File: src/rtl/hit_resolver_if.sv
// Damage channels from hit_resolver to the two health bars: one valid/ready/amount
// channel per player, carrying damage dealt *to* that player.
interface hit_resolver_if;
  logic       p1_dmg_valid;
  logic [3:0] p1_dmg_amt;
  logic       p1_dmg_ready;
  logic       p2_dmg_valid;
  logic [3:0] p2_dmg_amt;
  logic       p2_dmg_ready;

  modport master (
    output p1_dmg_valid, p1_dmg_amt, p2_dmg_valid, p2_dmg_amt,
    input  p1_dmg_ready, p2_dmg_ready
  );

  modport slave (
    input  p1_dmg_valid, p1_dmg_amt, p2_dmg_valid, p2_dmg_amt,
    output p1_dmg_ready, p2_dmg_ready
  );
endinterface

File: src/rtl/hit_resolver.sv
// Frame-rate hit arbitration: folds per-pixel collision flags into one bounded damage
// transaction per player per frame. Define BLOCK_CHIP_DMG_EN to make blocked hits deal raw>>2.
module hit_resolver #(
  parameter logic [3:0] PUNCH_DMG       = 4'd2,
  parameter logic [3:0] KICK_DMG        = 4'd3,
  parameter logic [3:0] BALL_DMG        = 4'd5,
  parameter logic [3:0] COOLDOWN_FRAMES = 4'd8
) (
  input  logic           pixel_Clk,
  input  logic           Reset,
  input  logic           frame_tick,
  input  logic           collision,
  input  logic           ballcollision,
  input  logic           ballcollision2,
  input  logic           punch,
  input  logic           kick,
  input  logic           punch2,
  input  logic           kick2,
  input  logic           block,
  input  logic           block2,
  input  logic           start,
  input  logic           gameover,
  input  logic           gameover2,
  hit_resolver_if.master dmg
);

  typedef enum logic {IDLE = 1'b0, PEND = 1'b1} chan_state_t;

  chan_state_t st1, st2;
  logic [3:0]  amt1, amt2;
  logic [3:0]  cool1, cool2;
  logic        armed1, armed2;
  logic        atk1_q, atk2_q;
  logic        coll_s, ball1_s, ball2_s;

  logic        enable, atk1, atk2;
  logic        coll_e, ball1_e, ball2_e;
  logic        melee1, melee2;
  logic [3:0]  new_dmg1, new_dmg2;

  function automatic logic [3:0] sat_add(input logic [3:0] a, input logic [3:0] b);
    logic [4:0] s;
    s = {1'b0, a} + {1'b0, b};
    return s[4] ? 4'hF : s[3:0];
  endfunction

  function automatic logic [3:0] blk_adj(input logic [3:0] raw, input logic blocked);
`ifdef BLOCK_CHIP_DMG_EN
    return blocked ? (raw >> 2) : raw;
`else
    return blocked ? 4'd0 : raw;
`endif
  endfunction

  // Flags present in the frame_tick cycle itself still count toward the closing frame.
  always_comb begin
    enable   = start & ~gameover & ~gameover2;
    atk1     = punch | kick;
    atk2     = punch2 | kick2;
    coll_e   = enable & (coll_s | collision);
    ball1_e  = enable & (ball1_s | ballcollision);
    ball2_e  = enable & (ball2_s | ballcollision2);
    melee1   = frame_tick & coll_e & armed1 & (cool1 == '0);
    melee2   = frame_tick & coll_e & armed2 & (cool2 == '0);
    new_dmg1 = '0;
    new_dmg2 = '0;
    if (frame_tick) begin
      new_dmg2 = sat_add(melee1  ? blk_adj(kick ? KICK_DMG : PUNCH_DMG, block2) : 4'd0,
                         ball1_e ? blk_adj(BALL_DMG, block2) : 4'd0);
      new_dmg1 = sat_add(melee2  ? blk_adj(kick2 ? KICK_DMG : PUNCH_DMG, block) : 4'd0,
                         ball2_e ? blk_adj(BALL_DMG, block) : 4'd0);
    end
  end

  always_ff @(posedge pixel_Clk) begin
    if (Reset) begin
      st1     <= IDLE;
      st2     <= IDLE;
      amt1    <= '0;
      amt2    <= '0;
      cool1   <= '0;
      cool2   <= '0;
      armed1  <= 1'b0;
      armed2  <= 1'b0;
      atk1_q  <= 1'b0;
      atk2_q  <= 1'b0;
      coll_s  <= 1'b0;
      ball1_s <= 1'b0;
      ball2_s <= 1'b0;
    end else begin
      atk1_q  <= atk1;
      atk2_q  <= atk2;
      coll_s  <= enable & ~frame_tick & (coll_s | collision);
      ball1_s <= enable & ~frame_tick & (ball1_s | ballcollision);
      ball2_s <= enable & ~frame_tick & (ball2_s | ballcollision2);

      // Arms only on a rising attack edge; a held attack stays armed until it lands.
      armed1 <= enable & atk1 & ~melee1 & (armed1 | ~atk1_q);
      armed2 <= enable & atk2 & ~melee2 & (armed2 | ~atk2_q);

      if (melee1)                      cool1 <= COOLDOWN_FRAMES;
      else if (frame_tick && cool1 != '0) cool1 <= cool1 - 4'd1;
      if (melee2)                      cool2 <= COOLDOWN_FRAMES;
      else if (frame_tick && cool2 != '0) cool2 <= cool2 - 4'd1;

      // new_dmg is zero off frame_tick, so an accept without a tick simply drains.
      case (st1)
        IDLE: if (new_dmg1 != '0) begin
          st1  <= PEND;
          amt1 <= new_dmg1;
        end
        PEND: if (dmg.p1_dmg_ready) begin
          if (new_dmg1 != '0) amt1 <= new_dmg1;
          else begin
            st1  <= IDLE;
            amt1 <= '0;
          end
        end else begin
          amt1 <= sat_add(amt1, new_dmg1);
        end
      endcase

      case (st2)
        IDLE: if (new_dmg2 != '0) begin
          st2  <= PEND;
          amt2 <= new_dmg2;
        end
        PEND: if (dmg.p2_dmg_ready) begin
          if (new_dmg2 != '0) amt2 <= new_dmg2;
          else begin
            st2  <= IDLE;
            amt2 <= '0;
          end
        end else begin
          amt2 <= sat_add(amt2, new_dmg2);
        end
      endcase
    end
  end

  assign dmg.p1_dmg_valid = (st1 == PEND);
  assign dmg.p1_dmg_amt   = amt1;
  assign dmg.p2_dmg_valid = (st2 == PEND);
  assign dmg.p2_dmg_amt   = amt2;

endmodule

File: src/flat_wrapper.sv
// flat-port wrapper written by rule: the top's interface ports become plain ports
module hit_resolver_flat 
#(
  parameter logic [3:0] PUNCH_DMG       = 4'd2,
  parameter logic [3:0] KICK_DMG        = 4'd3,
  parameter logic [3:0] BALL_DMG        = 4'd5,
  parameter logic [3:0] COOLDOWN_FRAMES = 4'd8
)
  (pixel_Clk, Reset, frame_tick, collision, ballcollision, ballcollision2, punch, kick, punch2, kick2, block, block2, start, gameover, gameover2, dmg_p1_dmg_valid, dmg_p1_dmg_amt, dmg_p2_dmg_valid, dmg_p2_dmg_amt, dmg_p1_dmg_ready, dmg_p2_dmg_ready);
  hit_resolver_if dmg_i ();
  input  logic pixel_Clk;
  input  logic Reset;
  input  logic frame_tick;
  input  logic collision;
  input  logic ballcollision;
  input  logic ballcollision2;
  input  logic punch;
  input  logic kick;
  input  logic punch2;
  input  logic kick2;
  input  logic block;
  input  logic block2;
  input  logic start;
  input  logic gameover;
  input  logic gameover2;
  output wire logic [$bits(dmg_i.p1_dmg_valid)-1:0] dmg_p1_dmg_valid;
  output wire logic [$bits(dmg_i.p1_dmg_amt)-1:0] dmg_p1_dmg_amt;
  output wire logic [$bits(dmg_i.p2_dmg_valid)-1:0] dmg_p2_dmg_valid;
  output wire logic [$bits(dmg_i.p2_dmg_amt)-1:0] dmg_p2_dmg_amt;
  input wire logic [$bits(dmg_i.p1_dmg_ready)-1:0] dmg_p1_dmg_ready;
  input wire logic [$bits(dmg_i.p2_dmg_ready)-1:0] dmg_p2_dmg_ready;
  assign dmg_p1_dmg_valid = dmg_i.p1_dmg_valid;
  assign dmg_p1_dmg_amt = dmg_i.p1_dmg_amt;
  assign dmg_p2_dmg_valid = dmg_i.p2_dmg_valid;
  assign dmg_p2_dmg_amt = dmg_i.p2_dmg_amt;
  assign dmg_i.p1_dmg_ready = dmg_p1_dmg_ready;
  assign dmg_i.p2_dmg_ready = dmg_p2_dmg_ready;
  hit_resolver #(.PUNCH_DMG(PUNCH_DMG), .KICK_DMG(KICK_DMG), .BALL_DMG(BALL_DMG), .COOLDOWN_FRAMES(COOLDOWN_FRAMES)) u_core (.pixel_Clk(pixel_Clk), .Reset(Reset), .frame_tick(frame_tick), .collision(collision), .ballcollision(ballcollision), .ballcollision2(ballcollision2), .punch(punch), .kick(kick), .punch2(punch2), .kick2(kick2), .block(block), .block2(block2), .start(start), .gameover(gameover), .gameover2(gameover2), .dmg(dmg_i));
endmodule
File: config.mk
export PLATFORM = asap7
export DESIGN_NAME = hit_resolver_flat
export DESIGN_NICKNAME = d
export VERILOG_FILES = /design/src/rtl/hit_resolver_if.sv /design/src/rtl/hit_resolver.sv /design/src/flat_wrapper.sv
export SDC_FILE = /design/constraint.sdc
export NUM_CORES = 1
export LEC_CHECK = 0
export BUFFER_PORTS_ARGS = -buffer_cell BUFx2_ASAP7_75t_R
export CAP_MARGIN = 20
export CORE_ASPECT_RATIO = 0.8
export CORE_MARGIN = 1
export CORE_UTILIZATION = 43
export CORNER = TC
export DETAILED_ROUTE_END_ITERATION = 8
export PLACE_DENSITY = 0.71
export SKIP_LAST_GASP = 1
export SYNTH_ARGS = -nofsm -noshare
export SYNTH_HDL_FRONTEND = slang
export SYNTH_SLANG_ARGS = --single-unit
File: constraint.sdc
# times in ps, capacitances in fF
create_clock -name pixel_Clk -period 970 [get_ports pixel_Clk]
set_input_delay 97 -clock pixel_Clk [delete_from_list [all_inputs] [get_ports pixel_Clk]]
set_output_delay 97 -clock pixel_Clk [all_outputs]
set_load 1 [all_outputs]
# == After elaboration in Yosys (flattened, before gate mapping) ==
# Index checks and enable logic that the tools add are counted.
# word_totals
ff_bits,25
elab_cells,105
inputBits,17
# classes
n_addsub,6
reduce_logical,12
n_eq_ne,2
bitwise,36
n_mux,34
# op_table
cell,n
$mux W4,22
$add A4 B4 Y5,4
$and A1 B1 Y1,20
$pmux W4 S2,2
$reduce_bool A4 Y1,4
$not A1 Y1,9
$logic_not A4 Y1,2
$sub A4 B1 Y4 const B,2
$or A1 B1 Y1,7
$mux W1,6
$mux W3,2
$ne A2 B1 Y1 const B,2
$pmux W1 S2,2
$reduce_bool A2 Y1,2
$reduce_or A2 Y1,2
$logic_and A1 B1 Y1,2

# == Depth between registers and ports, before layout ==
# Gate-level depths: netlist of the first run.
# depth
depth_word,15
mapped_depth,13
mapped_depth_nobuf,12

# == Worst setup path before layout of the first run ==
# Ideal clock, no wire load.
# synth_path
path_type,input to register
from,input gameover
to,"register u_core.amt1[0], in the netlist u_core.dmg.p1_dmg_amt[0]"
stages,12
required_time_ps,949.9
arrival_ps,414.6
setup_ps,20.1
path_slack_ps,535.3
n_path_buf,2
cell_sequence,NOR2x1 -> OA211x2 -> BUFx2 -> OR3x1 -> AO21x1 -> INVx1 -> FAx1 -> BUFx2 -> OR3x1 -> AO31x2 -> AO32x1 -> AOI221x1
# synth_between
elab_chain_cells,15
elab_cells_between_ends,21
classes_between,add/sub (2); eq/ne (1); mux (9); bitwise (8); reduce/logical (1)
# synth_lines
item,line,rtl
"start, declared",flat_wrapper.sv:24,input logic gameover;
$not A1 Y1 *,hit_resolver.sv:57,enable = start & ~gameover & ~gameover2;
$and A1 B1 Y1 * (2 in a row),hit_resolver.sv:57,
$and A1 B1 Y1,hit_resolver.sv:60,coll_e = enable & (coll_s | collision);
$and A1 B1 Y1 (3 in a row),hit_resolver.sv:64,melee2 = frame_tick & coll_e & armed2 & (cool2 == '0);
$mux W4,hit_resolver.sv:70,"new_dmg1 = sat_add(melee2 ? blk_adj(kick2 ? KICK_DMG : PUNCH_DMG, block) : 4'd0,"
$add A4 B4 Y5 *,hit_resolver.sv:43,"s = {1'b0, a} + {1'b0, b};"
$mux W4 *,hit_resolver.sv:44,return s[4] ? 4'hF : s[3:0];
$mux W4 *,hit_resolver.sv:67,if (frame_tick) begin
$add A4 B4 Y5 or $reduce_bool A4 Y1 (tied branches),"hit_resolver.sv:43, hit_resolver.sv:108, hit_resolver.sv:113",
$mux W4 (on tied branches),"hit_resolver.sv:44, hit_resolver.sv:113",
$mux W4,hit_resolver.sv:112,PEND: if (dmg.p1_dmg_ready) begin
$pmux W4 S2,hit_resolver.sv:107,case (st1)
"end signal, assigned",hit_resolver.sv:110,amt1 <= new_dmg1;
"end signal, assigned",hit_resolver.sv:113,if (new_dmg1 != '0) amt1 <= new_dmg1;
"end signal, assigned",hit_resolver.sv:119,"amt1 <= sat_add(amt1, new_dmg1);"
"end, declared",hit_resolver.sv:30,"logic [3:0] amt1, amt2;"
# Every way passes the cells marked *; elsewhere a longest branch is shown, timed or not. The select of a mux whose other input is x is not followed.
# A chain may end at the register's enable or synchronous reset.

# == Worst setup path in the final report of the first run ==
# layout_path
from,input frame_tick
to,"register u_core.amt1[0], in the netlist u_core.dmg.p1_dmg_amt[0]"
# layout_between
elab_chain_cells,11
elab_cells_between_ends,15
classes_between,add/sub (2); eq/ne (1); mux (8); bitwise (3); reduce/logical (1)
# layout_lines
item,line,rtl
"start, declared",flat_wrapper.sv:13,input logic frame_tick;
$and A1 B1 Y1 (3 in a row),hit_resolver.sv:64,
$mux W4,hit_resolver.sv:70,
$add A4 B4 Y5,hit_resolver.sv:43,
$mux W4,hit_resolver.sv:44,
$mux W4 *,hit_resolver.sv:67,
$add A4 B4 Y5 or $reduce_bool A4 Y1 (tied branches),"hit_resolver.sv:43, hit_resolver.sv:108, hit_resolver.sv:113",
$mux W4 (on tied branches),"hit_resolver.sv:44, hit_resolver.sv:113",
$mux W4,hit_resolver.sv:112,
$pmux W4 S2,hit_resolver.sv:107,
# Marks and branches as above.

==> reports/metrics.cfg, run 1 <==
[hold_path]
hp-class=flop to flop

[synth]
syn_avg_cell_area_sq_um=0.1200
synth_cell_types=33
ys_ff_latch=25
syn_area_sq_um=24.60
syn-num-nets=225
yosysSeqAreaShare_pct=29.64
ys_warn_count=1
synthCells=205

[layout]
finish.instance_area_sq_um=27.80
fillers=303
register_area_sq_um=7.290
antenna_cells=0
layout.nets=249
mostFrequentLayoutCells=INVx1 (32), BUFx2 (29), DFFHQNx1 (25)
syn_to_final_growth_pct=13.04
multi_input_area_sq_um=15.34
layout_commonest_cell=INVx1
layout-drive-gt1-share_pct=37.28

[timing]
slew_violations=0
fin_crit_sh_pct=44.42
setup_viol=0
rsz0062_at_grt=no
slew_headroom_pct=60.61
setup_tns_ps=0
worst_hold_slack_ps=61.50
skew_ps=4.996
setup_ws_ps=539.1
fmax_mhz=2321
period_minus_slack_ps=430.9
hold_viol=0
tightest_slew_ps=126.1

[clock_network]
cts_hold_buf=0
clkTransAtPathRegs_ps=44
clock_latency_ps=51
cts_resized=0
cts_setup_buffers=0
numCtsBuffers=3
clock-root-buffer=BUFx2
cts-htree-levels=1
cts_buffer_depth=2
cts_tree=done
cts_sinks=25

[worst_setup_path]
critPathKind=input pin to flop
cp-end-kind=flop
path_max_fanout=15
start_kind=input pin
arrival_ps=467
worstPathRequired_ps=1006

[power]
p_leak_uw=0.02591
vdd_drop_max_mv=0.6331
pwr-share-seq_pct=57.3
p_switching_uw=12.94
combPwrFrac_pct=11.1
finalPower_uw=53.49
power_density_mw_per_mm2=1924
power.internal_uw=40.53
switching_share_pct=24.20
clkPwrFrac_pct=31.6

[run]
drv_cap=0

[grt]
track_usage_pct=6.246
grt_pass1_wl_um=746
grt_pass1_vias=1616
grt_max_degree=16
grt_overflow=0

[floorplan]
die_h_um=8.764
initial_core_util_pct=45.06
core_sq_um=54.59
die_x_um=10.46
ios=27
row_count=24
die_area_sq_um=91.63

[routing]
drc=0
wl_um=447
drt-initial-drc-count=23
drt_pass1_iterations=3
m4WireLength_um=44
vias=1837
drt-wirelength-per-cell_um=1.620
viasPerCell=6.656
m3_length_um=180
ant_nets=0
drt-m2-wl_um=207

[run_status]
status=completed

[placed_design]
place_ws_ps=490.1
dp_hpwl_um=350.1
place_congestion=0.5020
io_buffer_count=26
place_area_sq_um=27.38

critical path, stage by stage:
cell	delay [ps]
BUFx2	39
NAND3x1	18
OR4x1	48
OR3x1	35
AO21x1	27
INVx1	22
FAx1	56
OR3x1	47
AO31x2	25
AO32x1	32
AOI221x1	17
metal layers:
metal	GRT usage (%)	share of wire, %	up-vias
M1	-	-	753
M2	17.13	46	967
M3	9.717	40	97
M4	2.024	9.8	20
M5	1.759	3.1	0
M6	0	0	0
M7	0	0	-
through the flow:
step | utilization [%] | std cells
2_1_floorplan | - | 205
3_3_place_gp | 50.16 | 272
3_5_place_dp | 50.16 | 272
4_1_cts | 50.93 | 276
5_1_grt | 50.93 | 276
6_report | 50.93 | 276
state kept, by name, summed over array words and instances (netlist names):
signal                   flops
u_core.armed1                1
u_core.armed2                1
u_core.atk1_q                1
u_core.atk2_q                1
u_core.ball1_s               1
u_core.ball2_s               1
u_core.coll_s                1
u_core.cool1                 4
u_core.cool2                 4
u_core.dmg.p1_dmg_amt        4
u_core.dmg.p1_dmg_valid      1
u_core.dmg.p2_dmg_amt        4
u_core.dmg.p2_dmg_valid      1
final cells by class:
class                   count  area share [%]
clock buffers               4           1.521
inverters                  33           5.244
multi-input cells         140           55.17
repair buffers             26           6.817
flip-flops and latches     25           26.22
well taps                  48           5.034
cells in the mapped netlist:
| cell | count | share of area (%) |
|---|---|---|
| AND2x2 | 15 | 5.3 |
| AND3x1 | 8 | 2.8 |
| AND4x1 | 8 | 3.3 |
| AO211x2 | 1 | 0.95 |
| AO21x1 | 8 | 2.8 |
| AO221x1 | 1 | 0.59 |
| AO22x2 | 1 | 0.59 |
| AO31x2 | 2 | 1.9 |
| AO32x1 | 2 | 0.95 |
| AOI211x1 | 3 | 2.1 |
| AOI21x1 | 5 | 2.4 |
| AOI221x1 | 2 | 1.7 |
| AOI22x1 | 1 | 0.59 |
| BUFx2 | 7 | 2.1 |
| DFFHQNx1 | 25 | 30 |
| FAx1 | 3 | 2.5 |
| INVx1 | 32 | 5.7 |
| INVx2 | 1 | 0.24 |
| MAJx2 | 2 | 1.1 |
| NAND2x1 | 11 | 3.9 |
| NAND3x1 | 3 | 2.0 |
| NOR2x1 | 12 | 4.3 |
| NOR3x1 | 1 | 0.65 |
| OA211x2 | 13 | 6.2 |
| OA21x2 | 12 | 5.0 |
| OAI21x1 | 5 | 2.4 |
| OR2x2 | 4 | 1.4 |
| OR2x4 | 1 | 0.47 |
| OR3x1 | 9 | 3.2 |
| OR4x1 | 3 | 1.2 |
| OR4x2 | 2 | 0.95 |
| OR5x1 | 1 | 0.47 |
| XNOR2x2 | 1 | 0.65 |
final timing paths:
| path | startpoint | end | slack (ps) | depth (start not counted) |
|---|---|---|---|---|
| setup / recovery | frame_tick | u_core.dmg.p1_dmg_amt[0] | 539 | 11 |
| setup reg to reg | u_core.cool2[0] | u_core.dmg.p1_dmg_amt[0] | 545 | 10 |
| hold reg to reg | u_core.dmg.p2_dmg_amt[2] | u_core.dmg.p2_dmg_amt[2] | 61 | 2 |
| hold / removal | u_core.dmg.p2_dmg_amt[2] | u_core.dmg.p2_dmg_amt[2] | 61 | 2 |
cells by family after synthesis:
| group | share of synthesized area, % |
|---|---|
| adders and majority gates | 3.557 |
| AOI/OAI and AO/OA | 28.10 |
| xor gates and xnor gates | 0.6520 |
| buffers and inverters | 8.002 |
| and+or+nand+nor | 30.05 |
| DFF | 29.64 |
power groups by stage:
stage	sequential (uW)	combinational [uW]	clock, uW
3_5_place_dp	32.1	5.95	0
6_report	30.7	5.94	16.9
4_1_cts	30.7	5.96	17.1
5_1_grt	30.7	6.24	18.1
3_3_place_gp	32.1	5.94	0
2_1_floorplan	32.1	3.86	0
(Power assumes the default switching activity.)
==> run 2: changes to the inputs <==
PLACE_DENSITY = 0.74   (was 0.71)
clock period = 350 ps   (was 970 ps; I/O delays follow)
==> run 2 against run 1 <==
Register-to-register slack lost 570 ps. Largest cell class unchanged. Global-route usage grew 0.51 points. Final cell count grew 12%. Clock power grew 120%. Critical path type is now flop to flop. The run now ends with setup timing unresolved. Utilization grew 5.6 points. Combinational power grew to 3.3 times the previous value. Critical path depth grew 1. Die area is the same. Hold slack lost 59 ps. Critical endpoint is now u_core.dmg.p2_dmg_amt[0]. Routed wire length grew 8.9%.
==> reports/metrics.cfg, run 2 (synthesis gave the netlist of run 1 again) <==
[power]
power_density_mw_per_mm2=4576
power.internal_uw=105.4
combPwrFrac_pct=13.7
vdd_drop_max_mv=1.625
p_switching_uw=35.89
switching_share_pct=25.40
pwr-share-seq_pct=60.1
clkPwrFrac_pct=26.2
p_leak_uw=0.03240

[clock_network]
numCtsBuffers=3
cts_tree=done
cts_hold_buf=0
cts-htree-levels=1
cts_buffer_depth=2
cts_sinks=25
clock_latency_ps=51
clkTransAtPathRegs_ps=41
clock-root-buffer=BUFx2

[worst_setup_path]
worstPathRequired_ps=389
r2r_start=u_core.cool1[1]
start_kind=flop
r2r_slack_ps=-25
worstPathCellList=BUFx3, INVx1, OR3x1, OR4x2, INVx1, OA211x2, FAx1, INVx1, AOI22x1, AO32x1, AO22x2, AOI221x1
slowest_delay_ps=61
cp_common_cell=INVx1
arrival_ps=414
cp_slowest_cell=DFFHQNx1
critPathKind=flop to flop
reg2reg_depth=12
cp-end-kind=flop
path_max_fanout=4
regToRegEndpoint=u_core.dmg.p2_dmg_amt[0]

[grt]
grt_pass1_vias=1874
grt_pass1_wl_um=808
grt_overflow=0
grt_max_degree=14
track_usage_pct=6.751

[placed_design]
place_congestion=0.5019
dp_hpwl_um=392
io_buffer_count=26
place_ws_ps=-27.05

[layout]
mostFrequentLayoutCells=BUFx3 (32), INVx1 (30), BUFx2 (30)
syn_to_final_growth_pct=25.55
antenna_cells=0
multi_input_area_sq_um=15.57
fillers=316
layout.nets=282
register_area_sq_um=7.290
layout_commonest_cell=BUFx3
layout-drive-gt1-share_pct=46.74
post-route-util_pct=56.57

[timing]
slew_violations=0
fin_crit_sh_pct=107.2
tightest_slew_ps=83.85
skew_ps=4.796
period_minus_slack_ps=375.3
setup_ws_ps=-25.28
worst_hold_slack_ps=2.968
rsz0062_at_grt=yes
hold_viol=0
fmax_mhz=2665
setup_viol=6
slew_headroom_pct=73.80

[routing]
drt-wirelength-per-cell_um=1.576
ant_nets=0
drt_pass1_iterations=3
wl_um=487
drt-initial-drc-count=42
drc=0
vias=1996
viasPerCell=6.460

[hold_path]
min_delay_path_depth=2
hp-class=input pin to flop
min_to=u_core.atk1_q
worstHoldStart=punch

[floorplan]
core_sq_um=54.59
initial_core_util_pct=45.06
row_count=24
die_x_um=10.46
die_h_um=8.764
die_area_sq_um=91.63
ios=27

[run_status]
status=finished, violations left
violations=setup timing

[run]
drv_cap=0

-- run 2: cell count changes in the layout (fill, tap and decap cells not counted), moves of 2 or more --
cell,previous run,this run
BUFx3,0,32
INVx2,1,3
AND2x2,15,13
INVx1,32,30
AND2x4,0,2
-- run 2: how the worst max path moves through the flow --
stage / startpoint / end / slack, ps / cells past startpoint
floorplan: u_core.cool1[0] / u_core.dmg.p2_dmg_amt[0] / -25 / 12
global placement: u_core.cool2[1] / u_core.dmg.p1_dmg_amt[2] / -27 / 11
detailed placement: u_core.cool2[1] / u_core.dmg.p1_dmg_amt[2] / -27 / 11
CTS: u_core.cool1[2] / u_core.dmg.p2_dmg_amt[0] / -23 / 11
global route: u_core.cool1[2] / u_core.dmg.p2_dmg_amt[0] / -37 / 11
finish: u_core.cool1[1] / u_core.dmg.p2_dmg_amt[0] / -25 / 12
-- run 2: what timing repair did --
| action | in CTS | in global routing |
|---|---|---|
| setup endpoints to repair | 7 | 7 |
| pin swaps | 15 | 7 |
| gates resized for setup | 2 | 0 |
| setup buffers | 2 | 0 |
-- run 2: power by group through the flow --
stage | Sequential [uW] | Combinational [uW] | Clock (uW)
floorplan | 88.9 | 10.7 | 0
finish | 85.0 | 19.4 | 37.0
CTS | 85.0 | 19.4 | 37.6
global placement | 88.9 | 19.0 | 0
detailed placement | 88.9 | 19.0 | 0
global route | 85.0 | 20.3 | 39.6
-- run 2: through the flow --
step	power [uW]	cells	setup TNS [ps]	cell area (sq um)
after floorplan	99.58	205	-103.2	24.84
after global placement	107.9	303	-130.4	30.34
after detailed placement	107.9	303	-136.2	30.34
after CTS	142.0	309	-104.4	30.88
after global routing	144.9	309	-191.3	30.88
final	141.3	309	-110.4	30.88
-- run 2: metal layers --
layer | wire [um] | up-vias | part of all wire (%) | GRT usage (%)
M7 | 0 | - | 0 | 0
M6 | 0 | 0 | 0 | 0
M5 | 17 | 0 | 3.5 | 1.898
M4 | 55 | 19 | 11 | 2.684
M3 | 212 | 107 | 44 | 12.20
M2 | 202 | 1051 | 41 | 16.13
M1 | - | 819 | - | -
-- run 2: final cells by class --
type	instances	share of cell area, %
inverters	33	4.816
repair buffers	59	15.68
well taps	48	4.533
multi-input cells	140	50.42
clock buffers	4	0.9443
flip-flops and latches	25	23.61
-- run 2: critical path: cells and delay by family, from the launching register on --
kind | cells | cell delay [ps]
simple gates | 2 | 76
flops | 1 | 61
fa+ha+maj | 1 | 21
compound gates | 5 | 133
buf+inv | 4 | 70
==> run 3: changes to the inputs <==
==> constraint.sdc (replaced) <==
# times in ps, capacitances in fF
create_clock -name pixel_Clk -period 350 [get_ports pixel_Clk]
set_input_delay 0 -clock pixel_Clk [delete_from_list [all_inputs] [get_ports pixel_Clk]]
set_output_delay 0 -clock pixel_Clk [all_outputs]
set_load 1 [all_outputs]
==> run 3 against run 2 <==
Routed wire length up 6.6%. Total power up 1.9%. Via count rose by 6.9%. Clock power is essentially flat. Critical path depth fell by 1. Count of clock-buffer cells in the layout is the same. Utilization grew 2.5 points. Die area is the same. The run still ends with setup timing unresolved. Non-clock buffer count is 20 higher. Final cell count rose by 6.5%.
==> reports/metrics.cfg, run 3 (synthesis gave the netlist of run 1 again) <==
[run_status]
status=finished, violations left
violations=setup timing

[routing]
viasPerCell=6.483
wl_um=519
drt-m2-wl_um=228
m3_length_um=220
m4WireLength_um=55
vias=2133
drt-wirelength-per-cell_um=1.578
drt_pass1_iterations=3
drc=0
ant_nets=0
drt-initial-drc-count=12

[hold_path]
min_to=u_core.dmg.p2_dmg_amt[2]
min_delay_path_depth=5
worstHoldStart=dmg_p2_dmg_ready
hp-class=input pin to flop

[layout]
layout.nets=302
antenna_cells=0
syn_to_final_growth_pct=31.12
fillers=288
post-route-util_pct=59.08
mostFrequentLayoutCells=BUFx2 (54), INVx1 (29), BUFx3 (28)
layout-drive-gt1-share_pct=50.89
layout_commonest_cell=BUFx2

[floorplan]
core_sq_um=54.59
initial_core_util_pct=45.06
die_area_sq_um=91.63
ios=27
row_count=24
die_h_um=8.764
die_x_um=10.46

[clock_network]
clock-root-buffer=BUFx2
clkTransAtPathRegs_ps=42
clock_latency_ps=50
cts_sinks=25
numCtsBuffers=3
cts-htree-levels=1
cts_tree=done
cts_buffer_depth=2

[timing]
setup_viol=6
fin_crit_sh_pct=106.6
hold_viol=0
setup_ws_ps=-23.26
period_minus_slack_ps=373.3
slew_violations=0
tightest_slew_ps=85.54
skew_ps=4.896
fmax_mhz=2679
rsz0062_at_grt=yes
slew_headroom_pct=73.27

[worst_setup_path]
reg2reg_depth=11
arrival_ps=412
cp-end-kind=flop
crit_start=u_core.cool2[1]
regToRegEndpoint=u_core.dmg.p1_dmg_amt[2]
worstPathRequired_ps=388
critPathKind=flop to flop
start_kind=flop
r2r_start=u_core.cool2[1]
r2r_slack_ps=-23
path_max_fanout=4

[placed_design]
place_congestion=0.5300
io_buffer_count=26
place_ws_ps=-27.01
dp_hpwl_um=378.1

[power]
power_density_mw_per_mm2=4464
p_leak_uw=0.03389
vdd_drop_max_mv=1.618

[grt]
grt_overflow=0
track_usage_pct=6.967
grt_pass1_vias=1935
grt_max_degree=14
grt_pass1_wl_um=848

[run]
drv_cap=0

run 3: through the flow:
stage                     std cells  power (uW)  setup TNS, ps  hold WS [ps]  instance area (sq um)
final                           329       144.0         -103.6        0.7919                  32.25
after CTS                       326       144.1         -79.03        0.6423                  31.99
after global placement          293       106.3         -83.68         28.89                  29.47
after floorplan                 205       99.54         -98.19         2.050                  24.83
after detailed placement        293       106.4         -97.19         29.02                  29.47
after global routing            329       148.0         -163.2        0.1351                  32.25
run 3: worst max-delay path by stage:
stage	to	slack, ps	cells past startpoint
CTS	u_core.dmg.p1_dmg_amt[2]	-21	11
detailed placement	u_core.dmg.p2_dmg_amt[1]	-27	11
finish	u_core.dmg.p1_dmg_amt[2]	-23	11
floorplan	u_core.dmg.p2_dmg_amt[0]	-25	12
global route	u_core.dmg.p1_dmg_amt[2]	-33	11
global placement	u_core.dmg.p2_dmg_amt[1]	-22	11
run 3: timing repair:
action / in CTS / in global routing
pin swaps: 15 / 3
resized for setup: 3 / 0
hold endpoints to repair: 15 / 0
cloned: 0 / 0
hold buffers: 24 / 0
setup buffers: 5 / 3
setup endpoints to repair: 7 / 6
run 3: worst max-delay path: stages, from the launching register on:
cell	delay (ps)
DFFHQNx1	66
NAND3x1	17
OR4x1	48
OAI21x1	18
AO21x1	27
INVx2	12
FAx1	42
BUFx3	36
OAI21x1	11
OA211x2	37
AO221x1	32
AOI211x1	15
run 3: layer usage:
metal	vias to the layer above	share of wire [%]	global-route usage [%]
M1	859	-	-
M2	1122	44	18.01
M3	135	42	12.10
M4	17	11	2.288
M5	0	2.7	1.574
M6	0	0	0
M7	-	0	0
run 3: layout make-up:
type,instances,area [sq um],share of cell area [%]
timing repair buffer,79,6.240,19.35
multi-input combinational,140,15.53,48.15
clock buffer,4,0.2916,0.9042
inverter,33,1.502,4.656
sequential,25,7.290,22.60
tap,48,1.400,4.340
run 3: report_power, final:
group | internal (uW) | switching (uW) | leakage (uW)
logic | 11.2 | 11.1 | 0.0281
clock network | 11.7 | 25.0 | 0.000273
registers | 84.5 | 0.388 | 0.00549
total | 107 | 36.5 | 0.0339
